This design was run with a modified .lib file in place of the original IHP SG13G2 PDK's. Gate delays, capacitances and power were changed (see the excerpt below), so these are not the results of the original IHP SG13G2. The PDK's .lef, .gds and wire RC files are unchanged.

### src/rtl/scene_draw_engine.sv
// rtl/scene_draw_engine.sv - rectangle raster engine for a bird-and-walls scene
// Erases the previous frame's objects, then draws the current ones, one pixel per accepted cycle.
module scene_draw_engine #(
  parameter int NUM_WALLS = 2,
  parameter int COORD_W   = 8,
  parameter int COLOUR_W  = 3,
  parameter int SCREEN_W  = 160,
  parameter int SCREEN_H  = 120,
  parameter int BIRD_X    = 8,
  parameter int BIRD_SZ   = 4,
  parameter int WALL_W    = 10,
  parameter int HOLE_H    = 50,
  parameter logic [COLOUR_W-1:0] BIRD_COL = 3'b010,
  parameter logic [COLOUR_W-1:0] WALL_COL = 3'b100,
  parameter logic [COLOUR_W-1:0] BG_COL   = 3'b111
) (
  input  logic                           clk,
  input  logic                           resetn,
  input  logic                           frame_start,
  input  logic [COORD_W-1:0]             bird_y,
  input  logic [NUM_WALLS*COORD_W-1:0]   wall_x,
  input  logic [NUM_WALLS*COORD_W-1:0]   hole_y,
  input  logic                           plot_ready,
  input  logic                           collision_clr,
  output logic [COORD_W-1:0]             x_out,
  output logic [COORD_W-1:0]             y_out,
  output logic [COLOUR_W-1:0]            colour_out,
  output logic                           plot,
  output logic                           busy,
  output logic                           frame_done,
  output logic                           collision
);

  localparam int CW1 = COORD_W + 1;
  localparam int IW  = (NUM_WALLS > 1) ? $clog2(NUM_WALLS) : 1;
  localparam logic [CW1-1:0] L_SW  = CW1'(SCREEN_W);
  localparam logic [CW1-1:0] L_SH  = CW1'(SCREEN_H);
  localparam logic [CW1-1:0] L_BX  = CW1'(BIRD_X);
  localparam logic [CW1-1:0] L_BSZ = CW1'(BIRD_SZ);
  localparam logic [CW1-1:0] L_WW  = CW1'(WALL_W);
  localparam logic [CW1-1:0] L_HH  = CW1'(HOLE_H);

  typedef enum logic [2:0] {
    IDLE, ERASE_BIRD, ERASE_TOP, ERASE_BOT, DRAW_BIRD, DRAW_TOP, DRAW_BOT, DONE
  } state_t;

  state_t                         state, nxt_state;
  logic [IW-1:0]                  idx, nxt_idx;
  logic                           load;
  logic                           eval_pend;
  logic                           prev_valid;
  logic [COORD_W-1:0]             cur_by, prev_by;
  logic [NUM_WALLS*COORD_W-1:0]   cur_wx, cur_hy, prev_wx, prev_hy;
  logic [COORD_W-1:0]             rx0, rx_last, ry_last;

  logic                           erase, bird_rect, rect_empty, hit;
  logic [COORD_W-1:0]             s_by, s_wx, s_hy, x_last, y_last;
  logic [CW1-1:0]                 rx, ry, rw, rh, cw, ch, hx, hh, hb;
  logic [COLOUR_W-1:0]            rcol;

  assign erase     = (state == ERASE_BIRD) || (state == ERASE_TOP) || (state == ERASE_BOT);
  assign bird_rect = (state == ERASE_BIRD) || (state == DRAW_BIRD);

  // Rectangle for the current state, clipped to the screen.
  always_comb begin
    s_by = erase ? prev_by : cur_by;
    s_wx = erase ? prev_wx[idx*COORD_W +: COORD_W] : cur_wx[idx*COORD_W +: COORD_W];
    s_hy = erase ? prev_hy[idx*COORD_W +: COORD_W] : cur_hy[idx*COORD_W +: COORD_W];
    rx = '0;
    ry = '0;
    rw = '0;
    rh = '0;
    case (state)
      ERASE_BIRD, DRAW_BIRD: begin
        rx = L_BX;
        ry = {1'b0, s_by};
        rw = L_BSZ;
        rh = L_BSZ;
      end
      ERASE_TOP, DRAW_TOP: begin
        rx = {1'b0, s_wx};
        rw = L_WW;
        rh = {1'b0, s_hy};
      end
      ERASE_BOT, DRAW_BOT: begin
        rx = {1'b0, s_wx};
        ry = {1'b0, s_hy} + L_HH;
        rw = L_WW;
        rh = (ry < L_SH) ? L_SH - ry : '0;
      end
      default: ;
    endcase
    cw = '0;
    ch = '0;
    if (rx < L_SW && ry < L_SH) begin
      cw = (rw < L_SW - rx) ? rw : L_SW - rx;
      ch = (rh < L_SH - ry) ? rh : L_SH - ry;
    end
    rect_empty = (cw == '0) || (ch == '0);
    x_last     = COORD_W'(rx + cw - 1'b1);
    y_last     = COORD_W'(ry + ch - 1'b1);
    rcol       = erase ? BG_COL : (bird_rect ? BIRD_COL : WALL_COL);
  end

  always_comb begin
    nxt_state = IDLE;
    nxt_idx   = '0;
    case (state)
      ERASE_BIRD: nxt_state = ERASE_TOP;
      ERASE_TOP: begin
        nxt_state = ERASE_BOT;
        nxt_idx   = idx;
      end
      ERASE_BOT: begin
        nxt_state = (idx == IW'(NUM_WALLS - 1)) ? DRAW_BIRD : ERASE_TOP;
        nxt_idx   = (idx == IW'(NUM_WALLS - 1)) ? '0 : idx + 1'b1;
      end
      DRAW_BIRD: nxt_state = DRAW_TOP;
      DRAW_TOP: begin
        nxt_state = DRAW_BOT;
        nxt_idx   = idx;
      end
      DRAW_BOT: begin
        nxt_state = (idx == IW'(NUM_WALLS - 1)) ? DONE : DRAW_TOP;
        nxt_idx   = (idx == IW'(NUM_WALLS - 1)) ? '0 : idx + 1'b1;
      end
      default: ;
    endcase
  end

  // Collision uses the unclipped bird against every wall's solid span.
  always_comb begin
    hit = ({1'b0, cur_by} + L_BSZ) > L_SH;
    hx  = '0;
    hh  = '0;
    hb  = {1'b0, cur_by};
    for (int i = 0; i < NUM_WALLS; i++) begin
      hx = {1'b0, cur_wx[i*COORD_W +: COORD_W]};
      hh = {1'b0, cur_hy[i*COORD_W +: COORD_W]};
      if ((L_BX < hx + L_WW) && (hx < L_BX + L_BSZ) &&
          ((hb < hh) || (hb + L_BSZ > hh + L_HH)))
        hit = 1'b1;
    end
  end

  always_ff @(posedge clk or negedge resetn) begin
    if (!resetn) begin
      state      <= IDLE;
      idx        <= '0;
      load       <= 1'b0;
      eval_pend  <= 1'b0;
      prev_valid <= 1'b0;
      cur_by     <= '0;
      cur_wx     <= '0;
      cur_hy     <= '0;
      prev_by    <= '0;
      prev_wx    <= '0;
      prev_hy    <= '0;
      rx0        <= '0;
      rx_last    <= '0;
      ry_last    <= '0;
      x_out      <= '0;
      y_out      <= '0;
      colour_out <= '0;
      plot       <= 1'b0;
      busy       <= 1'b0;
      frame_done <= 1'b0;
      collision  <= 1'b0;
    end else begin
      frame_done <= 1'b0;
      eval_pend  <= 1'b0;
      if (eval_pend)
        collision <= hit | (collision & ~collision_clr);
      else if (collision_clr)
        collision <= 1'b0;
      case (state)
        IDLE: begin
          if (frame_start) begin
            cur_by    <= bird_y;
            cur_wx    <= wall_x;
            cur_hy    <= hole_y;
            busy      <= 1'b1;
            eval_pend <= 1'b1;
            load      <= 1'b1;
            idx       <= '0;
            state     <= prev_valid ? ERASE_BIRD : DRAW_BIRD;
          end
        end
        DONE: begin
          prev_by    <= cur_by;
          prev_wx    <= cur_wx;
          prev_hy    <= cur_hy;
          prev_valid <= 1'b1;
          busy       <= 1'b0;
          state      <= IDLE;
        end
        default: begin
          if (load) begin
            if (rect_empty) begin
              state <= nxt_state;
              idx   <= nxt_idx;
              if (nxt_state == DONE) frame_done <= 1'b1;
            end else begin
              x_out      <= rx[COORD_W-1:0];
              y_out      <= ry[COORD_W-1:0];
              colour_out <= rcol;
              rx0        <= rx[COORD_W-1:0];
              rx_last    <= x_last;
              ry_last    <= y_last;
              plot       <= 1'b1;
              load       <= 1'b0;
            end
          end else if (plot_ready) begin
            if (x_out == rx_last) begin
              if (y_out == ry_last) begin
                plot  <= 1'b0;
                load  <= 1'b1;
                state <= nxt_state;
                idx   <= nxt_idx;
                if (nxt_state == DONE) frame_done <= 1'b1;
              end else begin
                x_out <= rx0;
                y_out <= y_out + 1'b1;
              end
            end else begin
              x_out <= x_out + 1'b1;
            end
          end
        end
      endcase
    end
  end

endmodule
### config.mk
export PLATFORM = ihp-sg13g2
export DESIGN_NAME = scene_draw_engine
export DESIGN_NICKNAME = d
export VERILOG_FILES = /design/src/rtl/scene_draw_engine.sv
export SDC_FILE = /design/constraint.sdc
export NUM_CORES = 1
export LEC_CHECK = 0
export BUFFER_PORTS_ARGS = -buffer_cell sg13g2_buf_2
export CAP_MARGIN = 20
export CORE_UTILIZATION = 30
export CTS_CLUSTER_DIAMETER = 30
export DETAILED_ROUTE_END_ITERATION = 10
export LIB_FILES = /design/modified/sg13g2_stdcell_typ_1p20V_25C.lib
export PLACE_DENSITY = 0.44
export SYNTH_ARGS = -nofsm -noshare
export SYNTH_HDL_FRONTEND = slang
export SYNTH_SLANG_ARGS = --single-unit
### constraint.sdc
create_clock -name clk -period 3 [get_ports clk]
set_input_delay 0.6 -clock clk [delete_from_list [all_inputs] [get_ports clk]]
set_output_delay 0.6 -clock clk [all_outputs]
set_load 0.005 [all_outputs]
### ihp-sg13g2_excerpts/config.mk
# From ihp-sg13g2/config.mk (excerpt)
# A value set with ?= is a default, which the design's own settings replace.
export DONT_USE_CELLS += \
sg13g2_lgcp_1 \
sg13g2_sighold \
sg13g2_slgcp_1 \
sg13g2_dfrbp_2
export CORE_MARGIN ?= 17.5
export PLACE_DENSITY ?= 0.65
export MIN_ROUTING_LAYER    ?= Metal2
export MAX_ROUTING_LAYER    ?= Metal5
### ihp-sg13g2_excerpts/tech.lef
# From ihp-sg13g2/lef/sg13g2_tech.lef (excerpt)
LAYER Metal2
  TYPE ROUTING ;
  DIRECTION VERTICAL ;
  PITCH 0.48 ;
  WIDTH 0.20 ;
END Metal2
LAYER Metal3
  TYPE ROUTING ;
  DIRECTION HORIZONTAL ;
  PITCH 0.42 ;
  WIDTH 0.20 ;
END Metal3
LAYER Metal4
  TYPE ROUTING ;
  DIRECTION VERTICAL ;
  PITCH 0.48 ;
  WIDTH 0.20 ;
END Metal4
LAYER Metal5
  TYPE ROUTING ;
  DIRECTION HORIZONTAL ;
  PITCH 0.42 ;
  WIDTH 0.20 ;
END Metal5
# From ihp-sg13g2/lef/sg13g2_stdcell.lef (excerpt)
SITE CoreSite
  CLASS CORE ;
  SIZE 0.48 BY 3.78 ;
END CoreSite
### ihp-sg13g2_excerpts/setRC.tcl
# From ihp-sg13g2/setRC.tcl (excerpt)
# Resistance in kohm and capacitance in pF, per um of wire. Final timing uses extracted values instead.
set_layer_rc -layer Metal2 -resistance 2.53519E-03 -capacitance 1.69121E-04
set_layer_rc -layer Metal3 -resistance 1.54329E-03 -capacitance 1.82832E-04
set_layer_rc -layer Metal4 -resistance 6.31424E-04 -capacitance 1.66454E-04
set_layer_rc -layer Metal5 -resistance 6.84051E-04 -capacitance 8.57431E-05
set_wire_rc -signal -resistance 2.07259E-03 -capacitance 1.73072E-04
set_wire_rc -clock -resistance 2.48603E-03 -capacitance 1.44812E-04
### ihp-sg13g2_excerpts/modified/cells.lib
/* modified .lib: these are not the original PDK's values */
/* An excerpt, not the whole library; the values are the modified ones that the flow read. It holds,
   for a selection of cell families, the type with the most total area after synthesis. Some cells
   of the worst setup path after synthesis are included. Some of that path's arcs have their delay
   table, with only the index points near the path's slews and loads. Of an arc's conditions, only
   those that set its delay on the path are kept. The other tables are samples, cut to their first
   index points. Everything else is left out. */
/* /design/modified/sg13g2_stdcell_typ_1p20V_25C.lib (modified) */
library (sg13g2_stdcell_typ_1p20V_25C) {
  delay_model : table_lookup;
  capacitive_load_unit (1,pf);
  leakage_power_unit : "1pW";
  time_unit : "1ns";
  voltage_unit : "1V";
  nom_voltage : 1.2;
  power_lut_template (POWER_7x7ds1) {
    variable_1 : input_transition_time;
    variable_2 : total_output_net_capacitance;
  }
  lu_table_template (TIMING_DELAY_7x7ds1) {
    variable_1 : input_net_transition;
    variable_2 : total_output_net_capacitance;
  }
  power_lut_template (passive_POWER_7x1ds1) {
    variable_1 : input_transition_time;
  }
  cell (sg13g2_a21oi_1) {
    area : 9.072;
    cell_leakage_power : 219.796;
    pin (Y) {
      direction : "output";
      function : "!((A1*A2)+B1)";
      timing () {
        related_pin : "A1";
        timing_sense : negative_unate;
        timing_type : combinational;
        cell_rise (TIMING_DELAY_7x7ds1) {
          index_1 ("0.0186, 0.0966, 0.174");
          index_2 ("0.001, 0.0234");
          values ( \
            "0.0389355, 0.148323", \
            "0.0602977, 0.175264", \
            "0.0719914, 0.197915" \
          );
        }
      }
    }
    pin (A1) {
      direction : "input";
      capacitance : 0.00201933;
      rise_capacitance : 0.00200057;
      fall_capacitance : 0.00203809;
    }
    pin (A2) {
      direction : "input";
      capacitance : 0.00204316;
      rise_capacitance : 0.0020742;
      fall_capacitance : 0.00201212;
    }
    pin (B1) {
      direction : "input";
      capacitance : 0.00192845;
      rise_capacitance : 0.0019757;
      fall_capacitance : 0.00188122;
    }
  }
  cell (sg13g2_and2_1) {
    area : 9.072;
    cell_leakage_power : 167.884;
    pin (X) {
      direction : "output";
      function : "(A*B)";
      timing () {
        related_pin : "A";
        timing_sense : positive_unate;
        timing_type : combinational;
        cell_fall (TIMING_DELAY_7x7ds1) {
          index_1 ("0.0186, 0.0966, 0.174");
          index_2 ("0.001, 0.0234, 0.039");
          values ( \
            "0.0518701, 0.103314, 0.135444", \
            "0.0827425, 0.135469, 0.167729", \
            "0.101985, 0.156186, 0.188636" \
          );
        }
      }
    }
    pin (A) {
      direction : "input";
      capacitance : 0.00254256;
      rise_capacitance : 0.00254437;
      fall_capacitance : 0.00254074;
    }
    pin (B) {
      direction : "input";
      capacitance : 0.00253612;
      rise_capacitance : 0.0025895;
      fall_capacitance : 0.00248274;
    }
  }
  cell (sg13g2_buf_1) {
    area : 7.2576;
    cell_leakage_power : 115.833;
    pin (X) {
      direction : "output";
      function : "A";
    }
    pin (A) {
      direction : "input";
      capacitance : 0.00208232;
      rise_capacitance : 0.00210931;
      fall_capacitance : 0.00205533;
    }
  }
  cell (sg13g2_buf_4) {
    area : 14.5152;
    pin (X) {
      direction : "output";
      function : "A";
      timing () {
        related_pin : "A";
        timing_sense : positive_unate;
        timing_type : combinational;
        cell_fall (TIMING_DELAY_7x7ds1) {
          index_1 ("0.0186, 0.0966, 0.174");
          index_2 ("0.001, 0.0936");
          values ( \
            "0.0512046, 0.10385", \
            "0.081873, 0.135345", \
            "0.10211, 0.157293" \
          );
        }
      }
    }
    pin (A) {
      direction : "input";
      capacitance : 0.00340598;
      rise_capacitance : 0.00355046;
      fall_capacitance : 0.0032615;
    }
  }
  cell (sg13g2_dfrbpq_1) {
    area : 48.9888;
    cell_leakage_power : 505.411;
    pin (Q) {
      direction : "output";
      function : "IQ";
      timing () {
        related_pin : "CLK";
        timing_sense : non_unate;
        timing_type : rising_edge;
        cell_fall (TIMING_DELAY_7x7ds1) {
          index_1 ("0.0186, 0.0966");
          index_2 ("0.001, 0.0234, 0.039");
          values ( \
            "0.124971, 0.169386, 0.197422", \
            "0.155434, 0.199951, 0.228098" \
          );
        }
      }
    }
    pin (CLK) {
      direction : "input";
      capacitance : 0.00235423;
      rise_capacitance : 0.00252395;
      fall_capacitance : 0.00215622;
      internal_power () {
        rise_power (passive_POWER_7x1ds1) {
          index_1 ("0.0186, 0.0966");
          values ( \
            "0.0125934, 0.012153" \
          );
        }
      }
    }
    pin (D) {
      direction : "input";
      capacitance : 0.00120668;
      rise_capacitance : 0.0011981;
      fall_capacitance : 0.00121526;
    }
    pin (RESET_B) {
      direction : "input";
      capacitance : 0.00432366;
      rise_capacitance : 0.0043321;
      fall_capacitance : 0.00431662;
    }
    ff (IQ,IQN) {
      clear : "RESET_B'";
      clocked_on : "CLK";
      next_state : "D";
    }
  }
  cell (sg13g2_inv_1) {
    area : 5.4432;
    cell_leakage_power : 93.2447;
    pin (Y) {
      direction : "output";
      function : "!(A)";
      timing () {
        related_pin : "A";
        timing_sense : negative_unate;
        timing_type : combinational;
        cell_rise (TIMING_DELAY_7x7ds1) {
          index_1 ("0.0186, 0.0966, 0.174");
          index_2 ("0.001, 0.0234");
          values ( \
            "0.0215929, 0.0891417", \
            "0.0418251, 0.133748", \
            "0.0519323, 0.169082" \
          );
        }
      }
    }
    pin (A) {
      direction : "input";
      capacitance : 0.00255203;
      rise_capacitance : 0.00259809;
      fall_capacitance : 0.00250598;
    }
  }
  cell (sg13g2_mux2_1) {
    area : 18.144;
    cell_leakage_power : 258.656;
    pin (X) {
      direction : "output";
      function : "(!S*A0)+(S*A1)";
      timing () {
        related_pin : "A0";
        timing_sense : positive_unate;
        timing_type : combinational;
        cell_rise (TIMING_DELAY_7x7ds1) {
          index_1 ("0.0186, 0.0966");
          index_2 ("0.001, 0.0234");
          values ( \
            "0.0660981, 0.125182", \
            "0.0958103, 0.155173" \
          );
        }
      }
      internal_power () {
        related_pin : "S";
        rise_power (POWER_7x7ds1) {
          index_1 ("0.0186, 0.0966, 0.174");
          index_2 ("0.001, 0.0234");
          values ( \
            "0.011346, 0.0118217", \
            "0.0112318, 0.0116834", \
            "0.0111928, 0.0115559" \
          );
        }
      }
    }
    pin (A0) {
      direction : "input";
      capacitance : 0.00222444;
      rise_capacitance : 0.00225841;
      fall_capacitance : 0.00219046;
    }
    pin (A1) {
      direction : "input";
      capacitance : 0.00230769;
      rise_capacitance : 0.00234152;
      fall_capacitance : 0.00227386;
    }
    pin (S) {
      direction : "input";
      capacitance : 0.00404025;
      rise_capacitance : 0.00407727;
      fall_capacitance : 0.00400322;
    }
  }
  cell (sg13g2_nand2_1) {
    area : 7.2576;
    cell_leakage_power : 134.868;
    pin (Y) {
      direction : "output";
      function : "!(A*B)";
    }
    pin (A) {
      direction : "input";
      capacitance : 0.00230874;
      rise_capacitance : 0.00234211;
      fall_capacitance : 0.00227538;
    }
    pin (B) {
      direction : "input";
      capacitance : 0.0023825;
      rise_capacitance : 0.00247682;
      fall_capacitance : 0.00228816;
    }
  }
  cell (sg13g2_nand3_1) {
    area : 9.072;
    pin (Y) {
      direction : "output";
      function : "!(A*B*C)";
      timing () {
        related_pin : "B";
        timing_sense : negative_unate;
        timing_type : combinational;
        cell_rise (TIMING_DELAY_7x7ds1) {
          index_1 ("0.0186, 0.0966");
          index_2 ("0.001, 0.0234");
          values ( \
            "0.0413521, 0.130333", \
            "0.0798658, 0.190992" \
          );
        }
      }
    }
    pin (A) {
      direction : "input";
      capacitance : 0.00230382;
      rise_capacitance : 0.00233259;
      fall_capacitance : 0.00227504;
    }
    pin (B) {
      direction : "input";
      capacitance : 0.00240759;
      rise_capacitance : 0.00249193;
      fall_capacitance : 0.00232326;
    }
    pin (C) {
      direction : "input";
      capacitance : 0.00238334;
      rise_capacitance : 0.0024802;
      fall_capacitance : 0.00228647;
    }
  }
  cell (sg13g2_nor2_1) {
    area : 7.2576;
    cell_leakage_power : 126.044;
    pin (Y) {
      direction : "output";
      function : "!(A+B)";
    }
    pin (A) {
      direction : "input";
      capacitance : 0.00307109;
      rise_capacitance : 0.0030423;
      fall_capacitance : 0.00309987;
    }
    pin (B) {
      direction : "input";
      capacitance : 0.00294825;
      rise_capacitance : 0.0030227;
      fall_capacitance : 0.00287379;
    }
  }
  cell (sg13g2_nor4_2) {
    area : 21.7728;
    pin (Y) {
      direction : "output";
      function : "!(A+B+C+D)";
      timing () {
        related_pin : "C";
        timing_sense : negative_unate;
        timing_type : combinational;
        cell_rise (TIMING_DELAY_7x7ds1) {
          index_1 ("0.0186, 0.0966");
          index_2 ("0.001, 0.0468, 0.078");
          values ( \
            "0.0960641, 0.384831, 0.578495", \
            "0.120923, 0.41226, 0.60651" \
          );
        }
      }
    }
    pin (A) {
      direction : "input";
      capacitance : 0.00581647;
      rise_capacitance : 0.00574927;
      fall_capacitance : 0.00588365;
    }
    pin (B) {
      direction : "input";
      capacitance : 0.00577433;
      rise_capacitance : 0.00575681;
      fall_capacitance : 0.00579185;
    }
    pin (C) {
      direction : "input";
      capacitance : 0.00572878;
      rise_capacitance : 0.00575715;
      fall_capacitance : 0.00570041;
    }
    pin (D) {
      direction : "input";
      capacitance : 0.00558931;
      rise_capacitance : 0.00577587;
      fall_capacitance : 0.00540275;
    }
  }
  cell (sg13g2_o21ai_1) {
    area : 9.072;
    cell_leakage_power : 148.169;
    pin (Y) {
      direction : "output";
      function : "!((A1+A2)*B1)";
      timing () {
        related_pin : "B1";
        timing_sense : negative_unate;
        timing_type : combinational;
        when : "(!A1 * A2)";
        cell_rise (TIMING_DELAY_7x7ds1) {
          index_1 ("0.0186, 0.0966");
          index_2 ("0.001, 0.0234, 0.039");
          values ( \
            "0.0241144, 0.095554, 0.143659", \
            "0.0459926, 0.135476, 0.184627" \
          );
        }
      }
      internal_power () {
        related_pin : "B1";
        rise_power (POWER_7x7ds1) {
          index_1 ("0.0186, 0.0966");
          index_2 ("0.001, 0.0234");
          values ( \
            "0.00186423, 0.00242956", \
            "0.00169541, 0.00216974" \
          );
        }
      }
    }
    pin (A1) {
      direction : "input";
      capacitance : 0.0032704;
      rise_capacitance : 0.00336025;
      fall_capacitance : 0.00318055;
    }
    pin (A2) {
      direction : "input";
      capacitance : 0.00324038;
      rise_capacitance : 0.00342171;
      fall_capacitance : 0.00305905;
    }
    pin (B1) {
      direction : "input";
      capacitance : 0.00311334;
      rise_capacitance : 0.00320063;
      fall_capacitance : 0.00302605;
    }
  }
  cell (sg13g2_or2_1) {
    area : 9.072;
    cell_leakage_power : 124.087;
    pin (X) {
      direction : "output";
      function : "(A+B)";
    }
    pin (A) {
      direction : "input";
      capacitance : 0.00237;
      rise_capacitance : 0.00236093;
      fall_capacitance : 0.00237906;
    }
    pin (B) {
      direction : "input";
      capacitance : 0.00220524;
      rise_capacitance : 0.002255;
      fall_capacitance : 0.00215546;
    }
  }
  cell (sg13g2_or4_1) {
    area : 14.5152;
    pin (X) {
      direction : "output";
      function : "(A+B+C+D)";
      timing () {
        related_pin : "B";
        timing_sense : positive_unate;
        timing_type : combinational;
        cell_fall (TIMING_DELAY_7x7ds1) {
          index_1 ("0.0186, 0.0966");
          index_2 ("0.001, 0.0234");
          values ( \
            "0.257481, 0.380926", \
            "0.295148, 0.418816" \
          );
        }
      }
    }
    pin (A) {
      direction : "input";
      capacitance : 0.00248434;
      rise_capacitance : 0.00249698;
      fall_capacitance : 0.00247169;
    }
    pin (B) {
      direction : "input";
      capacitance : 0.00239726;
      rise_capacitance : 0.00243096;
      fall_capacitance : 0.00236358;
    }
    pin (C) {
      direction : "input";
      capacitance : 0.00236581;
      rise_capacitance : 0.00241476;
      fall_capacitance : 0.00231688;
    }
    pin (D) {
      direction : "input";
      capacitance : 0.002287;
      rise_capacitance : 0.00238711;
      fall_capacitance : 0.00218689;
    }
  }
  cell (sg13g2_xnor2_1) {
    area : 14.5152;
    cell_leakage_power : 245.406;
    pin (Y) {
      direction : "output";
      function : "!(A^B)";
      timing () {
        related_pin : "A";
        timing_sense : non_unate;
        timing_type : combinational;
        cell_rise (TIMING_DELAY_7x7ds1) {
          index_1 ("0.0186, 0.0966, 0.174");
          index_2 ("0.001, 0.0234");
          values ( \
            "0.0630995, 0.216241", \
            "0.0950478, 0.253556", \
            "0.114895, 0.285786" \
          );
        }
      }
    }
    pin (A) {
      direction : "input";
      capacitance : 0.00539692;
      rise_capacitance : 0.00542878;
      fall_capacitance : 0.00536506;
    }
    pin (B) {
      direction : "input";
      capacitance : 0.00488478;
      rise_capacitance : 0.00490523;
      fall_capacitance : 0.00486433;
    }
  }
}
(results with the modified .lib)
The excerpt's cells in the synthesized netlist
{"lib_cell": "dfrbpq_1", "count": 134, "area_um2": 6564.5}
{"lib_cell": "mux2_1", "count": 120, "area_um2": 2177.3}
{"lib_cell": "o21ai_1", "count": 101, "area_um2": 916.3}
{"lib_cell": "a21oi_1", "count": 78, "area_um2": 707.6}
{"lib_cell": "nand2_1", "count": 94, "area_um2": 682.2}
{"lib_cell": "buf_1", "count": 73, "area_um2": 529.8}
{"lib_cell": "nor2_1", "count": 69, "area_um2": 500.8}
{"lib_cell": "xnor2_1", "count": 33, "area_um2": 479.0}
{"lib_cell": "nand3_1", "count": 48, "area_um2": 435.5}
{"lib_cell": "inv_1", "count": 45, "area_um2": 244.9}
{"lib_cell": "and2_1", "count": 21, "area_um2": 190.5}
{"lib_cell": "buf_4", "count": 12, "area_um2": 174.2}
{"lib_cell": "or2_1", "count": 19, "area_um2": 172.4}
{"lib_cell": "or4_1", "count": 5, "area_um2": 72.6}
{"lib_cell": "nor4_2", "count": 1, "area_um2": 21.8}
{"lib_cell": "types not in the excerpt (23)", "count": 272, "area_um2": 3340.6}
{"lib_cell": "total", "count": 1125, "area_um2": 17209.8}

Cell delays on the worst setup path before layout
OpenSTA, ideal clock, no wires.
{"block": "synth_path_start", "kind": "register to register", "launch_clk_at_ns": 0.0000}
{"lib_cell": "dfrbpq_1", "pins": "CLK->Q", "edges": "rise->fall", "input_slew_ns": 0.0000, "fanout": 1, "load_cap_pF": 0.0078, "arc_delay_ns": 0.1311}
{"lib_cell": "buf_8", "pins": "A->X", "edges": "fall->fall", "input_slew_ns": 0.0274, "fanout": 6, "load_cap_pF": 0.0163, "arc_delay_ns": 0.0596}
{"lib_cell": "or2_2", "pins": "B->X", "edges": "fall->fall", "input_slew_ns": 0.0181, "fanout": 2, "load_cap_pF": 0.0097, "arc_delay_ns": 0.1831}
{"lib_cell": "buf_8", "pins": "A->X", "edges": "fall->fall", "input_slew_ns": 0.0613, "fanout": 10, "load_cap_pF": 0.0241, "arc_delay_ns": 0.0751}
{"lib_cell": "nand3_1", "pins": "B->Y", "edges": "fall->rise", "input_slew_ns": 0.0213, "fanout": 1, "load_cap_pF": 0.0025, "arc_delay_ns": 0.0487}
{"lib_cell": "nand3b_1", "pins": "C->Y", "edges": "rise->fall", "input_slew_ns": 0.0458, "fanout": 1, "load_cap_pF": 0.0033, "arc_delay_ns": 0.1161}
{"lib_cell": "buf_4", "pins": "A->X", "edges": "fall->fall", "input_slew_ns": 0.0838, "fanout": 8, "load_cap_pF": 0.0181, "arc_delay_ns": 0.0867}
{"lib_cell": "or4_1", "pins": "B->X", "edges": "fall->fall", "input_slew_ns": 0.0254, "fanout": 1, "load_cap_pF": 0.0031, "arc_delay_ns": 0.2721}
{"lib_cell": "o21ai_1", "pins": "A2->Y", "edges": "fall->rise", "input_slew_ns": 0.0602, "fanout": 2, "load_cap_pF": 0.0064, "arc_delay_ns": 0.1040}
{"lib_cell": "o21ai_1", "pins": "B1->Y", "edges": "rise->fall", "input_slew_ns": 0.0956, "fanout": 1, "load_cap_pF": 0.0030, "arc_delay_ns": 0.0564}
{"lib_cell": "o21ai_1", "pins": "B1->Y", "edges": "fall->rise", "input_slew_ns": 0.0409, "fanout": 3, "load_cap_pF": 0.0075, "arc_delay_ns": 0.0527}
{"lib_cell": "nand4_1", "pins": "C->Y", "edges": "rise->fall", "input_slew_ns": 0.1027, "fanout": 1, "load_cap_pF": 0.0033, "arc_delay_ns": 0.1746}
{"lib_cell": "buf_4", "pins": "A->X", "edges": "fall->fall", "input_slew_ns": 0.1119, "fanout": 7, "load_cap_pF": 0.0187, "arc_delay_ns": 0.0962}
{"lib_cell": "and2_1", "pins": "A->X", "edges": "fall->fall", "input_slew_ns": 0.0266, "fanout": 1, "load_cap_pF": 0.0057, "arc_delay_ns": 0.0658}
{"lib_cell": "nor4_2", "pins": "C->Y", "edges": "fall->rise", "input_slew_ns": 0.0274, "fanout": 1, "load_cap_pF": 0.0018, "arc_delay_ns": 0.1039}
{"lib_cell": "nand3b_1", "pins": "A_N->Y", "edges": "rise->rise", "input_slew_ns": 0.0871, "fanout": 1, "load_cap_pF": 0.0023, "arc_delay_ns": 0.1234}
{"lib_cell": "nand3_1", "pins": "A->Y", "edges": "rise->fall", "input_slew_ns": 0.0540, "fanout": 3, "load_cap_pF": 0.0100, "arc_delay_ns": 0.1577}
{"lib_cell": "or3_1", "pins": "B->X", "edges": "fall->fall", "input_slew_ns": 0.1537, "fanout": 1, "load_cap_pF": 0.0023, "arc_delay_ns": 0.2501}
{"lib_cell": "nand4_1", "pins": "D->Y", "edges": "fall->rise", "input_slew_ns": 0.0480, "fanout": 1, "load_cap_pF": 0.0012, "arc_delay_ns": 0.0664}
{"block": "synth_capture", "arrival_time_ns": 2.2236, "required_ns": 2.8983, "slack_ns": 0.6746}

(results with the modified .lib)
==> impl_metrics.toml <==
[cts]
clock_latency_ns = 0.29
postCtsHoldBufs = 0
path_clk_slew_ns = 0.02
root_buffer = "buf_8"
cts_buffers = 49
clock-sinks = 134
cts_tree = "built"
clockBufferDepth = 3
cts_max_level = 5

[timing]
fmax_mhz = 370.8
final.setup_skew_ns = 0.007817
worst_pin_slew_ns = 0.5689
slew_headroom = 0.7731
fin_crit_sh = 0.8990
drv_fanout = 1
finalSetupViolations = 0
drv_slew = 0
finalHoldViolCount = 0
post-route-min-period_ns = 2.697
layout_setup_ws_ns = 0.3031

[floorplanning]
rows = 62
tapCellCount = 0
ioPinCount = 68
core_area_um2 = 56020
die_x_um = 274.5
start_util = 0.3072
die_h_um = 274.5
die-area_um2 = 75360

[global_route]
grt_start_max_net_pins = 17
antenna_found_initial = 0
grt_pass1_wl_um = 59130
grt_pass1_vias = 8776
track_usage = 0.06640
grt-ovfl-total = 0

[detailed_routing]
drcViolationCount = 0
metal3_wirelength_um = 18790
wl_metal4_um = 868
ant_nets = 0
metal2Wirelength_um = 18480
wl_per_cell_um = 30.30
first_iter_violations = 426
routed_wl_um = 38150
drt-pass1-iter-count = 4
vias_per_cell = 6.577
vias = 8280

[status]
outcome = "complete, but fails checks"
violations = "fanout limit"

[place]
gp_congestion = 0.4818
place_hpwl_um = 30410
dpl_cell_area_um2 = 17630
port_buffers = 67
dp_slack_ns = 0.1947

[power]
clkPwrFrac = 0.406
leakage_nw = 2992
power.density_nw_per_um2 = 310.3
switching_share = 0.1707
seqPwrFrac = 0.492
combPwrFrac = 0.102
internal_power_w = 0.004959
netSwitchingPower_w = 0.001021
vdd_ir_drop_max_mv = 6.427

[worst_setup_path]
crit_path_start_kind = "flop"
crit_path_start = "idx"
arrival_ns = 2.86
cp_cell_sequence = "buf_1, buf_1, nand2_1, a22oi_1, or2_2, nor2_1, a221oi_1, nand3b_1, and2_1, buf_1, nand3b_1, mux2_1, a22oi_1, nand3b_1, nand3_1, buf_1, or3_1, nand4_1"
worst_path_most_repeated_cell = "buf_1"
reg2reg_slack_ns = 0.30
crit_path_max_fanout = 8
cpPeakStageDelay_ns = 0.24
endpoint_kind = "flop"
r2r-start = "idx"
r2r_cells = 18
cp_num_buf_inv = 4
path_class = "reg2reg"
rr_endpoint = "ry_last[6]"
cp_slowest_cell = "nand3b_1"
critPathRequiredTime_ns = 3.17
crit_family = "simple AND/OR/NAND/NOR gates"
crit_cells = 18

[yosys]
synth_seq_cells = 134
ys_seq_area_frac = 0.3814
ys_warn_count = 1
mappedNetlistArea_um2 = 17210
synthCells = 1125
synth.avg_cell_area_um2 = 15.30
synth_fp_nets = 1170
ys_types = 38

[cells_and_area]
design_area_um2 = 19290
diodes = 0
nNetsFinal = 1300
area_growth_syn_to_layout_pct = 12.05
drive_above_1_share = 0.1223

[worst_hold_path]
hold_class = "reg2reg"
whs_endpoint = "prev_hy[5]"
worstHoldStart = "prev_hy[5]"
hold_path_depth = 2

[flow_run]
max_cap_violations = 0
per-layer routing:
layer,part of all wire,global-route usage,vias to the layer above
Metal1,-,-,4299
Metal4,0.023,0.0007921,2
Metal3,0.49,0.1180,135
Metal2,0.48,0.1495,3844
Metal5,0.00024,0,-
power groups by stage:
stage	registers (W)	logic, W	clock network (W)
floorplan	0.00290	0.000489	0
global placement	0.00296	0.000610	0
detailed placement	0.00296	0.000612	0
CTS	0.00295	0.000613	0.00247
global route	0.00296	0.000684	0.00255
finish	0.00294	0.000611	0.00243
area by class of cell:
class	instances	area [um^2]
multi-input combinational	834	9371
clock buffer	55	1559
sequential	134	6565
fill	3638	36740
timing repair buffer	191	1544
inverter	45	246.8
flip-flops by register name (all words and copies together), names as in the netlist, 16 cells and up:
name     cells
cur_hy      16
cur_wx      16
prev_hy     16
prev_wx     16
cell usage in the layout, fill, tap and decap left out, types with 19 or more instances in the layout:
cell / count
a21o_1: 22
nor3_1: 26
a22oi_1: 41
nor2_1: 69
mux2_1: 120
buf_1: 115
and2_1: 21
nand2b_1: 28
nand2_1: 94
xnor2_1: 33
a21oi_1: 78
buf_2: 80
inv_1: 44
dfrbpq_1: 134
buf_8: 34
xor2_1: 19
nand3_1: 48
o21ai_1: 101
what timing repair did:
item                       in CTS  in global routing
setup buffers                   0                 10
setup endpoints to repair       0                  2
resized for setup               0                  5
worst max-delay path by stage:
stage                      end  slack (ns)
floorplan           ry_last[6]        0.67
global placement    ry_last[6]        0.22
detailed placement  ry_last[6]        0.19
CTS                 ry_last[6]        0.18
global route        ry_last[6]      -0.004
finish              ry_last[6]        0.30
cell usage after synthesis (all sizes together):
| master | count | area, um^2 |
|---|---|---|
| a21oi | 83 | 780.2 |
| nand3 | 48 | 435.5 |
| buf | 112 | 1043 |
| nor2b | 19 | 172.4 |
| nor4 | 11 | 130.6 |
| a22oi | 41 | 444.8 |
| or4 | 5 | 72.58 |
| mux4 | 8 | 304.8 |
| nor3 | 27 | 244.9 |
| and4 | 5 | 72.58 |
| xnor2 | 33 | 479.0 |
| nand4 | 13 | 141.5 |
| nand2b | 30 | 283.0 |
| mux2 | 121 | 2197 |
| inv | 45 | 244.9 |
| a21o | 22 | 279.4 |
| or2 | 20 | 183.3 |
| a221oi | 15 | 217.7 |
| o21ai | 101 | 916.3 |
| and3 | 7 | 88.91 |
| nand3b | 8 | 101.6 |
| and2 | 21 | 190.5 |
| nand2 | 101 | 758.4 |
| or3 | 5 | 63.50 |
| xor2 | 19 | 275.8 |
| dfrbpq | 134 | 6564 |
| nor2 | 71 | 522.5 |
cell families (layout without fill, tap and decap cells):
logic type	after synthesis	after routing	share of synthesized area
and+or+nand+nor	391	391	0.2012
muxes	129	129	0.1454
DFF	134	134	0.3814
AOI/OAI and AO/OA	262	262	0.1533
buffers and inverters	157	291	0.07485
xor gates and xnor gates	52	52	0.04386
through the flow:
stage / hold WS (ns) / total power (W) / std cells / setup TNS (ns) / util
floorplan: 0.2267 / 0.003393 / 1125 / 0 / -
global placement: 0.2393 / 0.003574 / 1194 / 0 / 0.3147
detailed placement: 0.2411 / 0.003575 / 1194 / 0 / 0.3147
CTS: 0.2505 / 0.006025 / 1249 / 0 / 0.3425
global route: 0.2550 / 0.006198 / 1259 / -0.003805 / 0.3442
finish: 0.2497 / 0.005984 / 1259 / 0 / 0.3442
worst register-to-register path, delay by kind of cell, from the launching register on:
family	cells	stage delay [ns]
flip-flops	1	0.22
AO/OA/AOI/OAI	3	0.39
multiplexers	1	0.13
AND/OR/NAND/NOR	10	1.40
buffers and inverters	4	0.47
(Power assumes the default switching activity.)
